This run uses the ASAP7 PDK with modified .lib files. The gates' delay, capacitance and power values were changed, so the results differ from those of the original ASAP7. The other PDK files (.lef, .gds, wire RC) are unchanged.

$ cat config.mk
export PLATFORM = asap7
export DESIGN_NAME = tlp_recv_flat
export DESIGN_NICKNAME = d
export VERILOG_FILES = /design/src/rtl/tlp_xcvr_pkg.sv /design/src/rtl/tlp_recv_if.sv /design/src/rtl/tlp_recv.sv /design/src/flat_wrapper.sv
export SDC_FILE = /design/constraint.sdc
export NUM_CORES = 1
export LEC_CHECK = 0
export BUFFER_PORTS_ARGS = -buffer_cell BUFx4_ASAP7_75t_R
export CORE_ASPECT_RATIO = 1.25
export CORE_MARGIN = 3
export CORE_UTILIZATION = 61
export CORNER = WC
export DETAILED_ROUTE_END_ITERATION = 8
export HOLD_SLACK_MARGIN = 15.0
export PLACE_DENSITY_LB_ADDON = 0.25
export SLEW_MARGIN = 25
export SYNTH_ARGS = -nofsm -noshare
export SYNTH_HDL_FRONTEND = slang
export SYNTH_SLANG_ARGS = --single-unit
export WC_NLDM_LIB_FILES = /design/modified/asap7sc7p5t_AO_RVT_SS_nldm_211120.lib /design/modified/asap7sc7p5t_INVBUF_RVT_SS_nldm_220122.lib /design/modified/asap7sc7p5t_OA_RVT_SS_nldm_211120.lib /design/modified/asap7sc7p5t_SIMPLE_RVT_SS_nldm_211120.lib /design/modified/asap7sc7p5t_SEQ_RVT_SS_nldm_220123.lib
$ cat constraint.sdc
# times in ps, capacitances in fF
create_clock -name pcieClk_in -period 3000 [get_ports pcieClk_in]
set_clock_uncertainty 15 [all_clocks]
set_input_delay 450 -clock pcieClk_in [delete_from_list [all_inputs] [get_ports pcieClk_in]]
set_output_delay 450 -clock pcieClk_in [all_outputs]
set_load 1 [all_outputs]
$ cat src/rtl/tlp_xcvr_pkg.sv
// Shared types for the PCIe register/DMA transceiver: TLP header helpers,
// the Action entry passed from the RX parser to the transmit FSM.
package tlp_xcvr_pkg;

  localparam int CHAN_W = 14;

  localparam logic [7:0] TLP_MRD32 = 8'h00;
  localparam logic [7:0] TLP_MWR32 = 8'h40;

  typedef enum logic [1:0] {
    ACT_NONE  = 2'd0,
    ACT_READ  = 2'd1,
    ACT_WRITE = 2'd2,
    ACT_ERROR = 2'd3
  } ActionKind;

  typedef enum logic [2:0] {
    ERR_NONE        = 3'd0,
    ERR_UNSUPPORTED = 3'd1,
    ERR_BAD_LENGTH  = 3'd2,
    ERR_BAD_BE      = 3'd3,
    ERR_MALFORMED   = 3'd4
  } ErrorCode;

  typedef enum logic [1:0] {
    S_IDLE = 2'd0,
    S_HDR1 = 2'd1,
    S_DATA = 2'd2,
    S_DROP = 2'd3
  } RecvState;

  // All payload views are padded to the same 46 bits so they overlay in a packed union.
  typedef struct packed {
    logic [7:0]        pad;
    logic [15:0]       reqID;
    logic [7:0]        tag;
    logic [CHAN_W-1:0] chan;
  } RegRead;

  typedef struct packed {
    logic [CHAN_W-1:0] chan;
    logic [31:0]       data;
  } RegWrite;

  typedef struct packed {
    logic [42:0] pad;
    ErrorCode    code;
  } ErrorView;

  typedef union packed {
    RegRead   rd;
    RegWrite  wr;
    ErrorView err;
  } ActionPayload;

  typedef struct packed {
    ActionKind    kind;
    ActionPayload p;
  } Action;

  function automatic logic [15:0] getReqID(input logic [63:0] qw);
    return qw[63:48];
  endfunction

  function automatic logic [7:0] getTag(input logic [63:0] qw);
    return qw[47:40];
  endfunction

  function automatic logic [9:0] getLength(input logic [63:0] qw);
    return qw[9:0];
  endfunction

  function automatic logic [7:0] getFmtType(input logic [63:0] qw);
    return qw[31:24];
  endfunction

  function automatic logic [3:0] getFirstBE(input logic [63:0] qw);
    return qw[35:32];
  endfunction

  function automatic logic [3:0] getLastBE(input logic [63:0] qw);
    return qw[39:36];
  endfunction

endpackage

$ cat src/rtl/tlp_recv_if.sv
// RX Avalon-ST beat stream plus the decoded-action handshake of tlp_recv.
interface tlp_recv_if;
  import tlp_xcvr_pkg::*;

  logic [63:0] rxData_in;
  logic        rxValid_in;
  logic        rxReady_out;
  logic        rxSOP_in;
  logic        rxEOP_in;
  Action       actData_out;
  logic        actValid_out;
  logic        actReady_in;

  modport master (
    output rxData_in, rxValid_in, rxSOP_in, rxEOP_in, actReady_in,
    input  rxReady_out, actData_out, actValid_out
  );

  modport slave (
    input  rxData_in, rxValid_in, rxSOP_in, rxEOP_in, actReady_in,
    output rxReady_out, actData_out, actValid_out
  );

endinterface

$ cat src/rtl/tlp_recv.sv
// RX-side TLP parser: turns 32-bit MRd/MWr TLPs to the register BAR into
// Action entries, reporting bad TLPs as one ACT_ERROR each.
module tlp_recv
  import tlp_xcvr_pkg::*;
#(
  parameter bit ERR_ON_BAD_BE    = 1'b1,
  parameter int ADDR_DECODE_BITS = 16
) (
  input  logic           pcieClk_in,
  input  logic           pcieRst_n_in,
  tlp_recv_if.slave      bus,
  output logic [31:0]    errCount_out
);

  RecvState          state, nextState;
  logic [63:0]       hdrQ;
  logic [CHAN_W-1:0] chanQ;
  Action             actQ, emitAct;
  logic              actValidQ;
  logic              emit, latchHdr, latchChan;
  logic              accept;
  logic [31:0]       addr;
  logic              beOk;

  function automatic logic [CHAN_W-1:0] chanOf(input logic [31:0] a);
    logic [31:0] m;
    m = (a >> 2) & ((32'h1 << (ADDR_DECODE_BITS - 2)) - 32'h1);
    return m[CHAN_W-1:0];
  endfunction

  function automatic Action mkError(input ErrorCode code);
    Action a;
    a = '0;
    a.kind = ACT_ERROR;
    a.p.err.code = code;
    return a;
  endfunction

  assign bus.rxReady_out  = pcieRst_n_in && !actValidQ;
  assign bus.actValid_out = actValidQ;
  assign bus.actData_out  = actQ;
  assign accept = bus.rxValid_in && bus.rxReady_out;
  assign addr   = bus.rxData_in[31:0];
  assign beOk   = !ERR_ON_BAD_BE ||
                  (getFirstBE(hdrQ) == 4'hF && getLastBE(hdrQ) == 4'h0);

  always_comb begin
    nextState = state;
    emit      = 1'b0;
    emitAct   = '0;
    latchHdr  = 1'b0;
    latchChan = 1'b0;
    if (accept) begin
      unique case (state)
        S_IDLE: begin
          if (bus.rxSOP_in && bus.rxEOP_in) begin
            emit    = 1'b1;
            emitAct = mkError(ERR_MALFORMED);
          end else if (bus.rxSOP_in) begin
            latchHdr  = 1'b1;
            nextState = S_HDR1;
          end
        end
        S_HDR1: begin
          nextState = bus.rxEOP_in ? S_IDLE : S_DROP;
          emit      = 1'b1;
          if (getFmtType(hdrQ) != TLP_MRD32 && getFmtType(hdrQ) != TLP_MWR32) begin
            emitAct = mkError(ERR_UNSUPPORTED);
          end else if (getLength(hdrQ) != 10'd1) begin
            emitAct = mkError(ERR_BAD_LENGTH);
          end else if (!beOk) begin
            emitAct = mkError(ERR_BAD_BE);
          end else if (getFmtType(hdrQ) == TLP_MRD32) begin
            if (bus.rxEOP_in) begin
              emitAct.kind       = ACT_READ;
              emitAct.p.rd.reqID = getReqID(hdrQ);
              emitAct.p.rd.tag   = getTag(hdrQ);
              emitAct.p.rd.chan  = chanOf(addr);
            end else begin
              emitAct = mkError(ERR_MALFORMED);
            end
          end else if (addr[2]) begin
            emitAct.kind      = ACT_WRITE;
            emitAct.p.wr.chan = chanOf(addr);
            emitAct.p.wr.data = bus.rxData_in[63:32];
            nextState         = S_IDLE;
          end else if (bus.rxEOP_in) begin
            emitAct = mkError(ERR_MALFORMED);
          end else begin
            emit      = 1'b0;
            latchChan = 1'b1;
            nextState = S_DATA;
          end
        end
        S_DATA: begin
          emit = 1'b1;
          // An intruding SOP is reported once, then parsed as the start of a fresh TLP.
          if (bus.rxSOP_in) begin
            emitAct = mkError(ERR_MALFORMED);
            if (bus.rxEOP_in) begin
              nextState = S_IDLE;
            end else begin
              latchHdr  = 1'b1;
              nextState = S_HDR1;
            end
          end else if (bus.rxEOP_in) begin
            emitAct.kind      = ACT_WRITE;
            emitAct.p.wr.chan = chanQ;
            emitAct.p.wr.data = bus.rxData_in[31:0];
            nextState         = S_IDLE;
          end else begin
            emitAct   = mkError(ERR_MALFORMED);
            nextState = S_DROP;
          end
        end
        S_DROP: begin
          if (bus.rxSOP_in && !bus.rxEOP_in) begin
            latchHdr  = 1'b1;
            nextState = S_HDR1;
          end else if (bus.rxEOP_in) begin
            nextState = S_IDLE;
          end
        end
        default: nextState = S_IDLE;
      endcase
    end
  end

  // State, latched header and the single-entry action register; no beat is
  // accepted while an action is pending, so emit never collides with a pending one.
  always_ff @(posedge pcieClk_in or negedge pcieRst_n_in) begin
    if (!pcieRst_n_in) begin
      state        <= S_IDLE;
      hdrQ         <= '0;
      chanQ        <= '0;
      actQ         <= '0;
      actValidQ    <= 1'b0;
      errCount_out <= '0;
    end else begin
      state <= nextState;
      if (latchHdr) begin
        hdrQ <= bus.rxData_in;
      end
      if (latchChan) begin
        chanQ <= chanOf(addr);
      end
      if (emit) begin
        actQ      <= emitAct;
        actValidQ <= 1'b1;
      end else if (actValidQ && bus.actReady_in) begin
        actValidQ <= 1'b0;
      end
      if (emit && emitAct.kind == ACT_ERROR && errCount_out != 32'hFFFF_FFFF) begin
        errCount_out <= errCount_out + 32'd1;
      end
    end
  end

endmodule
$ cat src/flat_wrapper.sv
// flat-port wrapper written by rule: the top's interface ports become plain ports
module tlp_recv_flat import tlp_xcvr_pkg::*;
#(
  parameter bit ERR_ON_BAD_BE    = 1'b1,
  parameter int ADDR_DECODE_BITS = 16
)
  (pcieClk_in, pcieRst_n_in, errCount_out, bus_rxData_in, bus_rxValid_in, bus_rxSOP_in, bus_rxEOP_in, bus_actReady_in, bus_rxReady_out, bus_actData_out, bus_actValid_out);
  tlp_recv_if bus_i ();
  input  logic pcieClk_in;
  input  logic pcieRst_n_in;
  output logic [31:0] errCount_out;
  input wire logic [$bits(bus_i.rxData_in)-1:0] bus_rxData_in;
  input wire logic [$bits(bus_i.rxValid_in)-1:0] bus_rxValid_in;
  input wire logic [$bits(bus_i.rxSOP_in)-1:0] bus_rxSOP_in;
  input wire logic [$bits(bus_i.rxEOP_in)-1:0] bus_rxEOP_in;
  input wire logic [$bits(bus_i.actReady_in)-1:0] bus_actReady_in;
  output wire logic [$bits(bus_i.rxReady_out)-1:0] bus_rxReady_out;
  output wire logic [$bits(bus_i.actData_out)-1:0] bus_actData_out;
  output wire logic [$bits(bus_i.actValid_out)-1:0] bus_actValid_out;
  assign bus_i.rxData_in = bus_rxData_in;
  assign bus_i.rxValid_in = bus_rxValid_in;
  assign bus_i.rxSOP_in = bus_rxSOP_in;
  assign bus_i.rxEOP_in = bus_rxEOP_in;
  assign bus_i.actReady_in = bus_actReady_in;
  assign bus_rxReady_out = bus_i.rxReady_out;
  assign bus_actData_out = bus_i.actData_out;
  assign bus_actValid_out = bus_i.actValid_out;
  tlp_recv #(.ERR_ON_BAD_BE(ERR_ON_BAD_BE), .ADDR_DECODE_BITS(ADDR_DECODE_BITS)) u_core (.pcieClk_in(pcieClk_in), .pcieRst_n_in(pcieRst_n_in), .bus(bus_i), .errCount_out(errCount_out));
endmodule
$ cat asap7_excerpts/config.mk
# Some lines of asap7/config.mk
# A value set with ?= is a default, which the design's own settings replace.
export DONT_USE_CELLS          = *x1p*_ASAP7* *xp*_ASAP7*
export DONT_USE_CELLS          += SDF* ICG*
export IO_PLACER_H             ?= M4
export IO_PLACER_V             ?= M5
export MIN_ROUTING_LAYER       ?= M2
export MIN_CLK_ROUTING_LAYER   ?= M4
export MAX_ROUTING_LAYER       ?= M7
$ cat asap7_excerpts/tech.lef
# Some lines of asap7/lef/asap7_tech_1x_201209.lef
LAYER M2
  TYPE ROUTING ;
  DIRECTION HORIZONTAL ;
  WIDTH 0.018 ;
  PITCH 0.045 0.036 ;
END M2
LAYER M3
  TYPE ROUTING ;
  DIRECTION VERTICAL ;
  PITCH 0.036 ;
  WIDTH 0.018 ;
END M3
LAYER M4
  TYPE ROUTING ;
  DIRECTION HORIZONTAL ;
  PITCH 0.048 ;
  WIDTH 0.024 ;
END M4
LAYER M5
  TYPE ROUTING ;
  DIRECTION VERTICAL ;
  PITCH 0.048 ;
  WIDTH 0.024 ;
END M5
LAYER M6
  TYPE ROUTING ;
  DIRECTION HORIZONTAL ;
  PITCH 0.064 ;
  WIDTH 0.032 ;
END M6
LAYER M7
  TYPE ROUTING ;
  DIRECTION VERTICAL ;
  PITCH 0.064 ;
  WIDTH 0.032 ;
  TYPE ROUTING ;
  DIRECTION VERTICAL ;
END M7
# Some lines of asap7/lef/asap7sc7p5t_28_R_1x_220121a.lef
SITE asap7sc7p5t
  CLASS CORE ;
  SIZE 0.054 BY 0.270 ;
END asap7sc7p5t
$ cat asap7_excerpts/setRC.tcl
# Some lines of asap7/setRC.tcl
# Resistance in kohm and capacitance in fF, per um of wire. Final timing uses extracted values instead.
set_layer_rc -layer M2 -resistance 4.62311E-02 -capacitance 1.84542E-01
set_layer_rc -layer M3 -resistance 3.63251E-02 -capacitance 1.53955E-01
set_layer_rc -layer M4 -resistance 2.03083E-02 -capacitance 1.89434E-01
set_layer_rc -layer M5 -resistance 1.93005E-02 -capacitance 1.71593E-01
set_layer_rc -layer M6 -resistance 1.18619E-02 -capacitance 1.76146E-01
set_layer_rc -layer M7 -resistance 1.25311E-02 -capacitance 1.47030E-01
set_wire_rc -signal -resistance 3.23151E-02 -capacitance 1.73323E-01
set_wire_rc -clock -resistance 5.13971E-02 -capacitance 1.44549E-01
$ cat asap7_excerpts/modified/cells.lib
/* modified .lib: these are not the original PDK's values */
/* Excerpt of the modified library that the flow read. It holds, for a selection of cell families,
   the type with the most instances after synthesis. Some cells of the worst setup path after
   synthesis are included. Delay tables are given for some arcs of that path, cut to the rows and
   columns near its slews and loads. Where several tables fit an arc's edges, the slowest sets its
   delay; tables that set no delay on this path are left out. The other tables are samples, cut to
   their first index points. Units and nominal conditions, the same in each file, are given once.
   Everything else is left out. */
/* /design/modified/asap7sc7p5t_AO_RVT_SS_nldm_211120.lib (modified) */
library (asap7sc7p5t_AO_RVT_SS_nldm_211120) {
  delay_model : table_lookup;
  capacitive_load_unit (1,ff);
  leakage_power_unit : "1pW";
  time_unit : "1ps";
  voltage_unit : "1V";
  nom_voltage : 0.63;
  lu_table_template (delay_template_7x7_x1) {
    variable_1 : input_net_transition;
    variable_2 : total_output_net_capacitance;
  }
  power_lut_template (power_template_7x7_x1) {
    variable_1 : input_transition_time;
    variable_2 : total_output_net_capacitance;
  }
  cell (AO21x1_ASAP7_75t_R) {
    area : 0.08748;
    leakage_power () {
      value : 1404.1;
    }
    pin (Y) {
      direction : output;
      function : "(A1 * A2) + (B)";
      timing () {
        related_pin : "A2";
        timing_sense : positive_unate;
        timing_type : combinational;
        cell_fall (delay_template_7x7_x1) {
          index_1 ("20, 40");
          index_2 ("0.72, 1.44");
          values ( \
            "61.8056, 70.4522", \
            "72.6747, 81.2067" \
          );
        }
      }
      internal_power () {
        related_pin : "B";
        when : "(!A1 * !A2)";
        rise_power (power_template_7x7_x1) {
          index_1 ("5, 10, 20");
          index_2 ("0.72, 1.44");
          values ( \
            "0.0437607, 0.0451963", \
            "0.0424931, 0.0439842", \
            "0.0401625, 0.0414818" \
          );
        }
      }
    }
    pin (A1) {
      direction : input;
      capacitance : 0.787194;
    }
    pin (A2) {
      direction : input;
      capacitance : 0.808226;
    }
    pin (B) {
      direction : input;
      capacitance : 0.809586;
    }
  }
}
/* /design/modified/asap7sc7p5t_INVBUF_RVT_SS_nldm_220122.lib (modified) */
library (asap7sc7p5t_INVBUF_RVT_SS_nldm_211120) {
  lu_table_template (delay_template_7x7_x1) {
    variable_1 : input_net_transition;
    variable_2 : total_output_net_capacitance;
  }
  cell (BUFx2_ASAP7_75t_R) {
    area : 0.0729;
    leakage_power () {
      value : 1640.73;
    }
    pin (Y) {
      direction : output;
      function : "A";
      timing () {
        related_pin : "A";
        timing_sense : positive_unate;
        timing_type : combinational;
        cell_fall (delay_template_7x7_x1) {
          index_1 ("5, 10, 20");
          index_2 ("5.76, 11.52");
          values ( \
            "46.6748, 63.4504", \
            "48.5868, 65.3795", \
            "52.7884, 69.6107" \
          );
        }
      }
    }
    pin (A) {
      direction : input;
      capacitance : 0.521695;
    }
  }
  cell (INVx1_ASAP7_75t_R) {
    area : 0.04374;
    leakage_power () {
      value : 608.156;
    }
    pin (Y) {
      direction : output;
      function : "!A";
      timing () {
        related_pin : "A";
        timing_sense : negative_unate;
        timing_type : combinational;
        cell_rise (delay_template_7x7_x1) {
          index_1 ("5, 10, 20");
          index_2 ("0.72, 1.44");
          values ( \
            "14.0098, 20.6189", \
            "16.5048, 23.1594", \
            "21.4461, 28.2406" \
          );
        }
      }
    }
    pin (A) {
      direction : input;
      capacitance : 0.706095;
    }
  }
}
/* /design/modified/asap7sc7p5t_OA_RVT_SS_nldm_211120.lib (modified) */
library (asap7sc7p5t_OA_RVT_SS_nldm_211120) {
  lu_table_template (delay_template_7x7_x1) {
    variable_1 : input_net_transition;
    variable_2 : total_output_net_capacitance;
  }
  cell (OA21x2_ASAP7_75t_R) {
    area : 0.10206;
    leakage_power () {
      value : 3169.51;
    }
    pin (Y) {
      direction : output;
      function : "(A1 * B) + (A2 * B)";
      timing () {
        related_pin : "B";
        timing_sense : positive_unate;
        timing_type : combinational;
        when : "(A1 * !A2)";
        cell_fall (delay_template_7x7_x1) {
          index_1 ("40, 80");
          index_2 ("1.44, 2.88");
          values ( \
            "67.5461, 75.7519", \
            "86.0268, 94.7282" \
          );
        }
      }
    }
    pin (A1) {
      direction : input;
      capacitance : 0.589956;
    }
    pin (A2) {
      direction : input;
      capacitance : 0.624363;
    }
    pin (B) {
      direction : input;
      capacitance : 0.611349;
    }
  }
}
/* /design/modified/asap7sc7p5t_SIMPLE_RVT_SS_nldm_211120.lib (modified) */
library (asap7sc7p5t_SIMPLE_RVT_SS_nldm_211120) {
  lu_table_template (delay_template_7x7_x1) {
    variable_1 : input_net_transition;
    variable_2 : total_output_net_capacitance;
  }
  power_lut_template (power_template_7x7_x1) {
    variable_1 : input_transition_time;
    variable_2 : total_output_net_capacitance;
  }
  cell (AND2x2_ASAP7_75t_R) {
    area : 0.08748;
    leakage_power () {
      value : 3342.52;
    }
    pin (Y) {
      direction : output;
      function : "(A * B)";
      timing () {
        related_pin : "A";
        timing_sense : positive_unate;
        timing_type : combinational;
        cell_rise (delay_template_7x7_x1) {
          index_1 ("5, 10, 20");
          index_2 ("1.44, 2.88");
          values ( \
            "54.3967, 65.3038", \
            "57.1379, 68.0396", \
            "62.1736, 73.0414" \
          );
        }
      }
    }
    pin (A) {
      direction : input;
      capacitance : 0.563845;
    }
    pin (B) {
      direction : input;
      capacitance : 0.617889;
    }
  }
  cell (NAND2x1_ASAP7_75t_R) {
    area : 0.08748;
    leakage_power () {
      value : 1591.04;
    }
    pin (Y) {
      direction : output;
      function : "(!A) + (!B)";
      timing () {
        related_pin : "A";
        timing_sense : negative_unate;
        timing_type : combinational;
        cell_rise (delay_template_7x7_x1) {
          index_1 ("5, 10, 20");
          index_2 ("0.72, 1.44");
          values ( \
            "17.9645, 23.6608", \
            "19.9377, 25.6829", \
            "24.1834, 29.8938" \
          );
        }
      }
    }
    pin (A) {
      direction : input;
      capacitance : 1.40585;
    }
    pin (B) {
      direction : input;
      capacitance : 1.40515;
    }
  }
  cell (NOR2x1_ASAP7_75t_R) {
    area : 0.08748;
    leakage_power () {
      value : 1555.41;
    }
    pin (Y) {
      direction : output;
      function : "(!A * !B)";
      timing () {
        related_pin : "A";
        timing_sense : negative_unate;
        timing_type : combinational;
        cell_rise (delay_template_7x7_x1) {
          index_1 ("5, 10, 20");
          index_2 ("0.72, 1.44, 2.88");
          values ( \
            "19.8015, 26.4046, 39.4668", \
            "22.1191, 28.7712, 41.887", \
            "26.1311, 32.833, 46.0286" \
          );
        }
      }
      internal_power () {
        related_pin : "B";
        rise_power (power_template_7x7_x1) {
          index_1 ("5, 10");
          index_2 ("0.72, 1.44");
          values ( \
            "0.0949034, 0.0962846", \
            "0.0923589, 0.0940156" \
          );
        }
      }
    }
    pin (A) {
      direction : input;
      capacitance : 1.31629;
    }
    pin (B) {
      direction : input;
      capacitance : 1.33792;
    }
  }
  cell (OR2x2_ASAP7_75t_R) {
    area : 0.08748;
    leakage_power () {
      value : 1724.87;
    }
    pin (Y) {
      direction : output;
      function : "(A) + (B)";
      timing () {
        related_pin : "B";
        timing_sense : positive_unate;
        timing_type : combinational;
        cell_fall (delay_template_7x7_x1) {
          index_1 ("40, 80");
          index_2 ("1.44, 2.88");
          values ( \
            "90.0724, 100.458", \
            "109.863, 120.713" \
          );
        }
      }
    }
    pin (A) {
      direction : input;
      capacitance : 0.666978;
    }
    pin (B) {
      direction : input;
      capacitance : 0.686418;
    }
  }
  cell (OR4x2_ASAP7_75t_R) {
    area : 0.11664;
    pin (Y) {
      direction : output;
      function : "(A) + (B) + (C) + (D)";
      timing () {
        related_pin : "D";
        timing_sense : positive_unate;
        timing_type : combinational;
        cell_fall (delay_template_7x7_x1) {
          index_1 ("20, 40, 80");
          index_2 ("1.44, 2.88");
          values ( \
            "146.954, 161.623", \
            "153.21, 167.863", \
            "164.752, 179.414" \
          );
        }
      }
    }
    pin (A) {
      direction : input;
      capacitance : 0.778891;
    }
    pin (B) {
      direction : input;
      capacitance : 0.715953;
    }
    pin (C) {
      direction : input;
      capacitance : 0.712608;
    }
    pin (D) {
      direction : input;
      capacitance : 0.737832;
    }
  }
  cell (TIEHIx1_ASAP7_75t_R) {
    area : 0.04374;
    leakage_power () {
      value : 1.48965;
    }
    pin (H) {
      direction : output;
      function : "1";
    }
  }
  cell (XNOR2x2_ASAP7_75t_R) {
    area : 0.16038;
    leakage_power () {
      value : 2853.57;
    }
    pin (Y) {
      direction : output;
      function : "(A * B) + (!A * !B)";
      timing () {
        related_pin : "B";
        timing_sense : negative_unate;
        timing_type : combinational;
        when : "!A";
        cell_rise (delay_template_7x7_x1) {
          index_1 ("20, 40, 80");
          index_2 ("1.44, 2.88");
          values ( \
            "50.5234, 56.1711", \
            "56.5977, 62.2551", \
            "65.0294, 70.6708" \
          );
        }
      }
    }
    pin (A) {
      direction : input;
      capacitance : 1.09165;
    }
    pin (B) {
      direction : input;
      capacitance : 1.03914;
    }
  }
}
/* /design/modified/asap7sc7p5t_SEQ_RVT_SS_nldm_220123.lib (modified) */
library (asap7sc7p5t_SEQ_RVT_SS_nldm_220123) {
  lu_table_template (delay_template_7x7) {
    variable_1 : input_net_transition;
    variable_2 : total_output_net_capacitance;
  }
  power_lut_template (passive_power_template_7x1) {
    variable_1 : input_transition_time;
  }
  cell (DFFASRHQNx1_ASAP7_75t_R) {
    area : 0.37908;
    leakage_power () {
      value : 5205.71;
    }
    pin (QN) {
      direction : output;
      function : "IQN";
      timing () {
        related_pin : "CLK";
        timing_sense : non_unate;
        timing_type : rising_edge;
        cell_rise (delay_template_7x7) {
          index_1 ("5, 10");
          index_2 ("0.72, 1.44, 2.88");
          values ( \
            "138.756, 153.717, 178.525", \
            "142.146, 157.133, 181.934" \
          );
        }
      }
    }
    pin (CLK) {
      direction : input;
      capacitance : 0.594555;
      internal_power () {
        when : "(!D * !RESETN * !SETN * !QN)";
        rise_power (passive_power_template_7x1) {
          index_1 ("5, 10, 20");
          values ( \
            "0.165569, 0.164343, 0.162401" \
          );
        }
      }
    }
    pin (D) {
      direction : input;
      capacitance : 0.723101;
    }
    pin (RESETN) {
      direction : input;
      capacitance : 0.964514;
    }
    pin (SETN) {
      direction : input;
      capacitance : 1.40618;
    }
    ff (IQN,IQNN) {
      clear : "!SETN";
      clocked_on : "CLK";
      next_state : "!D";
      preset : "!RESETN";
    }
  }
}
(results with the modified .lib)
# Yosys cells after proc, flatten, opt, wreduce, memory -nomap -nowiden
# Cells that the tools add are included.
dict set report word_totals {
  reg_bits 161
  inputBits 70
  output_inout_bits 82
}
dict set report classes {
  add_sub_neg 1
  eq_ne 11
  muxes 52
  reduce_logical 17
}
# operator count
set op_table {}
lappend op_table {{two-way mux 48 bit} 9}
lappend op_table {{case mux 48 bit (3 select lines)} 1}
lappend op_table {{two-way mux 47 bit} 1}
lappend op_table {{two-way mux 38 bit} 1}
lappend op_table {{adder 32 x 1 -> 32 bit, second input constant} 1}
lappend op_table {{inequality test 32 bit, second input constant} 1}
lappend op_table {{two-way mux 2 bit} 13}
lappend op_table {{two-way mux 1 bit} 24}
lappend op_table {{inequality test 10 x 1 -> 1 bit, second input constant} 1}
lappend op_table {{logical AND 1 bit} 9}
lappend op_table {{logical NOT 8 bit} 1}
lappend op_table {{inequality test 8 x 7 -> 1 bit, second input constant} 1}
lappend op_table {{case mux 2 bit (4 select lines)} 1}
lappend op_table {{nonzero test 8 bit} 1}
lappend op_table {{== test 2 bit, second input constant} 3}
lappend op_table {{case mux 1 bit (3 select lines)} 2}
lappend op_table {{== test 4 bit, second input constant} 1}
lappend op_table {{logical NOT 4 bit} 1}
lappend op_table {{inequality test 2 bit, second input constant} 2}
lappend op_table {{AND reduction 4 bit} 1}
lappend op_table {{inequality test 3 x 2 -> 1 bit, second input constant} 1}
lappend op_table {{== test 2 x 1 -> 1 bit, second input constant} 1}
lappend op_table {{logical NOT 1 bit} 2}
lappend op_table {{logical NOT 2 bit} 1}
lappend op_table {{nonzero test 2 bit} 1}

# Longest topological paths before layout
dict set report depth {
  word_depth 11
  mapped_depth 10
  mapped_depth_nobuf 7
}

# Worst setup path before layout
# Ideal clock, no wire load.
dict set report synth_timing {
  path_kind {input to register}
  startpoint {input port bus_rxEOP_in}
  endpoint {register u_core.errCount_out[22]}
  setup_ps 65.0
  t_arrival_ps 1265.3
  t_required_ps 2920.0
  setup_slack_ps 1654.7
  stages 10
  n_path_buf 3
  path_cell_list {BUFx2 OR2x2 AO21x1 OA21x2 AO221x2 AO211x2 BUFx3 BUFx4f OR4x2 XNOR2x2}
}
dict set report synth_between {
  elab_chain_len 11
  elab_cells_between_ends 25
}
# element line
set synth_lines {}
lappend synth_lines {{start, declared} flat_wrapper.sv:15} ;# input wire logic [$bits(bus_i.rxEOP_in)-1:0] bus_rxEOP_in;
lappend synth_lines {{two-way mux 48 bit} tlp_recv.sv:87} ;# end else if (bus.rxEOP_in) begin
lappend synth_lines {{two-way mux 48 bit} tlp_recv.sv:82} ;# end else if (addr[2]) begin
lappend synth_lines {{two-way mux 48 bit} tlp_recv.sv:73} ;# end else if (getFmtType(hdrQ) == TLP_MRD32) begin
lappend synth_lines {{two-way mux 48 bit} tlp_recv.sv:71} ;# end else if (!beOk) begin
lappend synth_lines {{two-way mux 48 bit} tlp_recv.sv:69} ;# end else if (getLength(hdrQ) != 10'd1) begin
lappend synth_lines {{two-way mux 48 bit} tlp_recv.sv:67} ;# if (getFmtType(hdrQ) != TLP_MRD32 && getFmtType(hdrQ) != TLP_MWR32) begin
lappend synth_lines {{case mux 48 bit (3 select lines)} tlp_recv.sv:54} ;# unique case (state)
lappend synth_lines {{two-way mux 48 bit} tlp_recv.sv:53} ;# if (accept) begin
lappend synth_lines {{== test 2 bit} tlp_recv.sv:153} ;# if (emit && emitAct.kind == ACT_ERROR && errCount_out != 32'hFFFF_FFFF) begin
lappend synth_lines {{logical AND 1 bit (*) (2 in series)} tlp_recv.sv:153}
lappend synth_lines {{end signal, assigned} tlp_recv.sv:154} ;# errCount_out <= errCount_out + 32'd1;
lappend synth_lines {{end, declared} tlp_recv.sv:12} ;# output logic [31:0] errCount_out
# Every way passes the cells marked *; elsewhere a longest branch is shown, timed or not.
# A chain may end at the register's enable or synchronous reset.

# Worst setup path after layout
dict set report layout_timing {
  startpoint {register u_core.errCount_out[0]}
  endpoint {register u_core.errCount_out[1]}
}
dict set report layout_between {
  elab_chain_len 2
  elab_cells_between_ends 3
}
# element
set layout_lines {}
lappend layout_lines {{parallel branches: the longest is 2 deep, another holds adder 32 x 1 -> 32 bit}}
# Several ways; the timed one is not identified.

# The excerpt's cells in the synthesized netlist
# cell_type count area_um2
set synth_cell_usage {}
lappend synth_cell_usage {DFFASRHQNx1 147 55.725}
lappend synth_cell_usage {INVx1 122 5.336}
lappend synth_cell_usage {AO21x1 104 9.098}
lappend synth_cell_usage {NOR2x1 71 6.211}
lappend synth_cell_usage {OA21x2 50 5.103}
lappend synth_cell_usage {BUFx2 44 3.208}
lappend synth_cell_usage {OR2x2 28 2.449}
lappend synth_cell_usage {XNOR2x2 23 3.689}
lappend synth_cell_usage {AND2x2 14 1.225}
lappend synth_cell_usage {NAND2x1 13 1.137}
lappend synth_cell_usage {OR4x2 7 0.816}
lappend synth_cell_usage {TIEHIx1 1 0.044}
lappend synth_cell_usage {{other types (24)} 134 15.367}
lappend synth_cell_usage {total 758 109.408}

# Slew, load and delay along the worst setup path after synthesis
# Ideal clock, no wire load.
dict set report synth_path_start {
  path_kind {input to register}
  port_arrival_ps 450.0
}
# cell_type arc edge_in_out input_slew_ps load_fF cell_delay_ps
set synth_path_arcs {}
lappend synth_path_arcs {BUFx2 {A to Y} {fall to fall} 0.0 8.19 51.8}
lappend synth_path_arcs {OR2x2 {B to Y} {fall to fall} 54.7 0.81 92.7}
lappend synth_path_arcs {AO21x1 {A2 to Y} {fall to fall} 31.1 1.22 73.9}
lappend synth_path_arcs {OA21x2 {B to Y} {fall to fall} 43.9 0.74 65.3}
lappend synth_path_arcs {AO221x2 {B1 to Y} {fall to fall} 28.1 4.64 132.1}
lappend synth_path_arcs {AO211x2 {B to Y} {fall to fall} 75.6 1.27 92.4}
lappend synth_path_arcs {BUFx3 {A to Y} {fall to fall} 34.0 7.35 54.3}
lappend synth_path_arcs {BUFx4f {A to Y} {fall to fall} 36.8 7.27 50.9}
lappend synth_path_arcs {OR4x2 {D to Y} {fall to fall} 29.7 0.94 144.9}
lappend synth_path_arcs {XNOR2x2 {B to Y} {fall to rise} 55.3 0.72 57.0}
dict set report synth_path_end {
  t_arrival_ps 1265.3
  t_required_ps 2920.0
  setup_slack_ps 1654.7
}

(results with the modified .lib)
==> impl_metrics.ini <==
[floorplanning]
die_w_um = 18.0
dieArea_um2 = 377
design.core.area_um2 = 174
boundaryPins = 152
initial_core_util_pct = 62.9
rows = 54
die_y_um = 21.0

[synthesis]
synth_top_area_share_pct = 50.9
async_flop_share_pct = 100
synth_most_common_cell = DFFASRHQNx1
syn_area_per_cell_um2 = 0.144
synth_adder_area_share_pct = 0
seq_area_frac_synth_pct = 50.9
synth_compound_area_share_pct = 20.6
syn_inst = 758
synth_simple_gate_area_share_pct = 16.7
synth_comb_area_leader = compound AO/OA/AOI/OAI gates
synth_cell_types = 36
synth-seq-cells = 147
synthTopCellsByCount = DFFASRHQNx1 (147), INVx1 (122), AO21x1 (104)
synthTopCellsByArea = DFFASRHQNx1 (51%), AO21x1 (8.3%), NOR2x1 (5.7%), INVx1 (4.9%), OA21x2 (4.7%)
synth_top_area_cell = DFFASRHQNx1
synth_warnings = 1
synth_area_um2 = 109
synth_xor_area_share_pct = 3.37
synth_ff_type = DFFASRHQNx1

[final_layout]
regArea_um2 = 55.7
drive_gt1_share_pct = 32.7
multi_input_area_um2 = 44.5
diodes = 0
num-nets-final = 1124
fill_cells = 814
finalInstanceArea_um2 = 141
layout-area-overhead-vs-synth_pct = 28.7

[clock_tree]
numCtsBuffers = 17
htreeDepth = 4
cts_tree = done
ctsResizeCount = 0
clk_pin_slew_worst_paths_ps = 31
cts_root_buffer = BUFx4
clock-sinks = 147
cts_buffer_depth = 2
cts_setup_buffers = 0
insertion_delay_ps = 152
hold_buffers = 0

[drt]
drt_iter0_drc = 170
first_pass_iters = 4
vias = 8218
routed_wl_um = 2740
wl_m4_um = 492
ant_nets = 0
remaining_drc_errors = 0
wl_m2_um = 786
wl_per_cell_um = 2.33
via_per_inst = 6.99
wl_m3_um = 1300

[timing]
maxSlewViolCount = 0
setup_viol = 0
period_needed_ps = 1389
hold_viol = 0
finalCritPeriodShare_pct = 46.3
relSlewSlack_pct = 25.9
grt_setup_unrepaired = no
fmax_ghz = 0.720
worst_pin_slew_ps = 237
fin_setup_tns_ps = 0

[setup_path]
worst-path-buf-inv = 3
crit_fanout = 13
arrival_ps = 1476
r2r_cells = 10
reg2reg_from = u_core.errCount_out[0]$_DFFE_PN0P_
startpoint_type = flop
worstReg2RegEnd = u_core.errCount_out[1]$_DFFE_PN0P_
cp_cell_sequence = OR4x2 > OR4x2 > OR3x2 > NOR2x1 > AO211x2 > BUFx2 > BUFx6f > BUFx6f > OR3x2 > AND2x2
crit_type = reg -> reg
r2r_slack_ps = 1611
max_stage_delay_ps = 235
end_kind = flop
critical-path-slowest-cell = DFFASRHQNx1
required_ps = 3087
critical_path.top_delay_family = simple AND/OR/NAND/NOR gates

[place]
port_buffers = 151
hpwl_um = 2060
place.gp.congestion = 0.573
place_area_um2 = 134

[run]
maxCapViolCount = 0

[power]
p_leak_uw = 1.63
power_density_nw_per_um2 = 1240
peakVddDrop_mv = 0.446

[status]
outcome = completed

[grt]
grt_pass1_vias = 7432
grt_pass1_wl_um = 4110
overflow = 0
grt_max_degree = 81
grt_util_all_layers_pct = 8.66

[min_path]
whs_endpoint = u_core.bus.actData_out[46]$_DFFE_PN0P_
whs_path_depth = 1
hp-class = reg -> reg
min_from = u_core.bus.actData_out[46]$_DFFE_PN0P_
## layout by cell type, fill, tap and decap left out, drive strengths merged
cell       count
BUF          205
DFFASRHQN    147
TIEHI        147
INV          129
AO21         104
NOR2          71
OA21          50
AO32          30
OR2           29
OR3           24
XNOR2         23
OR4           16
AND2          14
NAND2         13
AO221         12
AND4          10
OAI21         10
AND3           9
OR5            7
OAI22          6
AOI21          2
OA211          2
AND5           2
AOI211         1
AO211          1
NOR3           1
AOI22          1
CKINVDC        1
## per-stage QoR
step           hold slack, ps  std cells  util (%)  setup slack [ps]  total power (uW)
6_report                  164       1175      81.0              1611               174
3_5_place_dp              161       1139      76.8              1480               127
2_1_floorplan             151        904         -              1655               104
5_1_grt                   171       1175      81.0              1584               181
4_1_cts                   161       1171      80.7              1613               175
3_3_place_gp              162       1130      75.9              1473               125
## area by class of cell
cell class	count	share of cell area (%)
Multi-Input combinational cell	438	31.6
Sequential cell	147	39.6
Tap cell	108	2.24
Clock buffer	24	4.17
Inverter	122	3.79
Clock inverter	8	0.673
Tie cell	147	4.56
Timing Repair Buffer	181	13.4
## registers in the layout, indices dropped and copies added, names as in the netlist
register                 count
u_core.chanQ                14
u_core.bus.actValid_out      1
u_core.errCount_out         32
u_core.state                 2
u_core.bus.actData_out      48
u_core.hdrQ                 50
## power breakdown
group          switching, uW  total, uW  leakage (uW)  internal [uW]
Combinational           33.6       61.1          1.04           26.5
Sequential              12.5       64.6         0.463           51.7
Clock                   22.5       48.5         0.120           25.9
Total                   68.6        174          1.63            104
## worst max path at each step
| stage | start | end | slack (ps) | cells past startpoint |
|---|---|---|---|---|
| 2_1_floorplan | bus_rxEOP_in | u_core.errCount_out[22]$_DFFE_PN0P_ | 1655 | 10 |
| 3_3_place_gp | pcieRst_n_in | u_core.errCount_out[29]$_DFFE_PN0P_ | 1473 | 9 |
| 3_5_place_dp | pcieRst_n_in | u_core.bus.actData_out[33]$_DFFE_PN0P_ | 1480 | 8 |
| 4_1_cts | u_core.errCount_out[0]$_DFFE_PN0P_ | u_core.errCount_out[1]$_DFFE_PN0P_ | 1613 | 10 |
| 5_1_grt | u_core.errCount_out[0]$_DFFE_PN0P_ | u_core.errCount_out[4]$_DFFE_PN0P_ | 1584 | 10 |
| 6_report | u_core.errCount_out[0]$_DFFE_PN0P_ | u_core.errCount_out[1]$_DFFE_PN0P_ | 1611 | 10 |
## metal layers
| metal | GRT usage [%] | share of wire [%] | vias up |
|---|---|---|---|
| M5 | 3.42 | 5.7 | 0 |
| M1 | - | - | 2984 |
| M3 | 16.8 | 48 | 754 |
| M6 | 0 | 0 | 0 |
| M4 | 5.02 | 18 | 100 |
| M7 | 0 | 0 | - |
| M2 | 17.5 | 29 | 4380 |
## kinds of logic after synthesis
kind of cell | Yosys count
compound gates | 219
xor+xnor | 23
buf+inv | 172
flops | 147
other cells | 1
simple gates | 196
No activity file was read; power rests on OpenSTA's default activity.
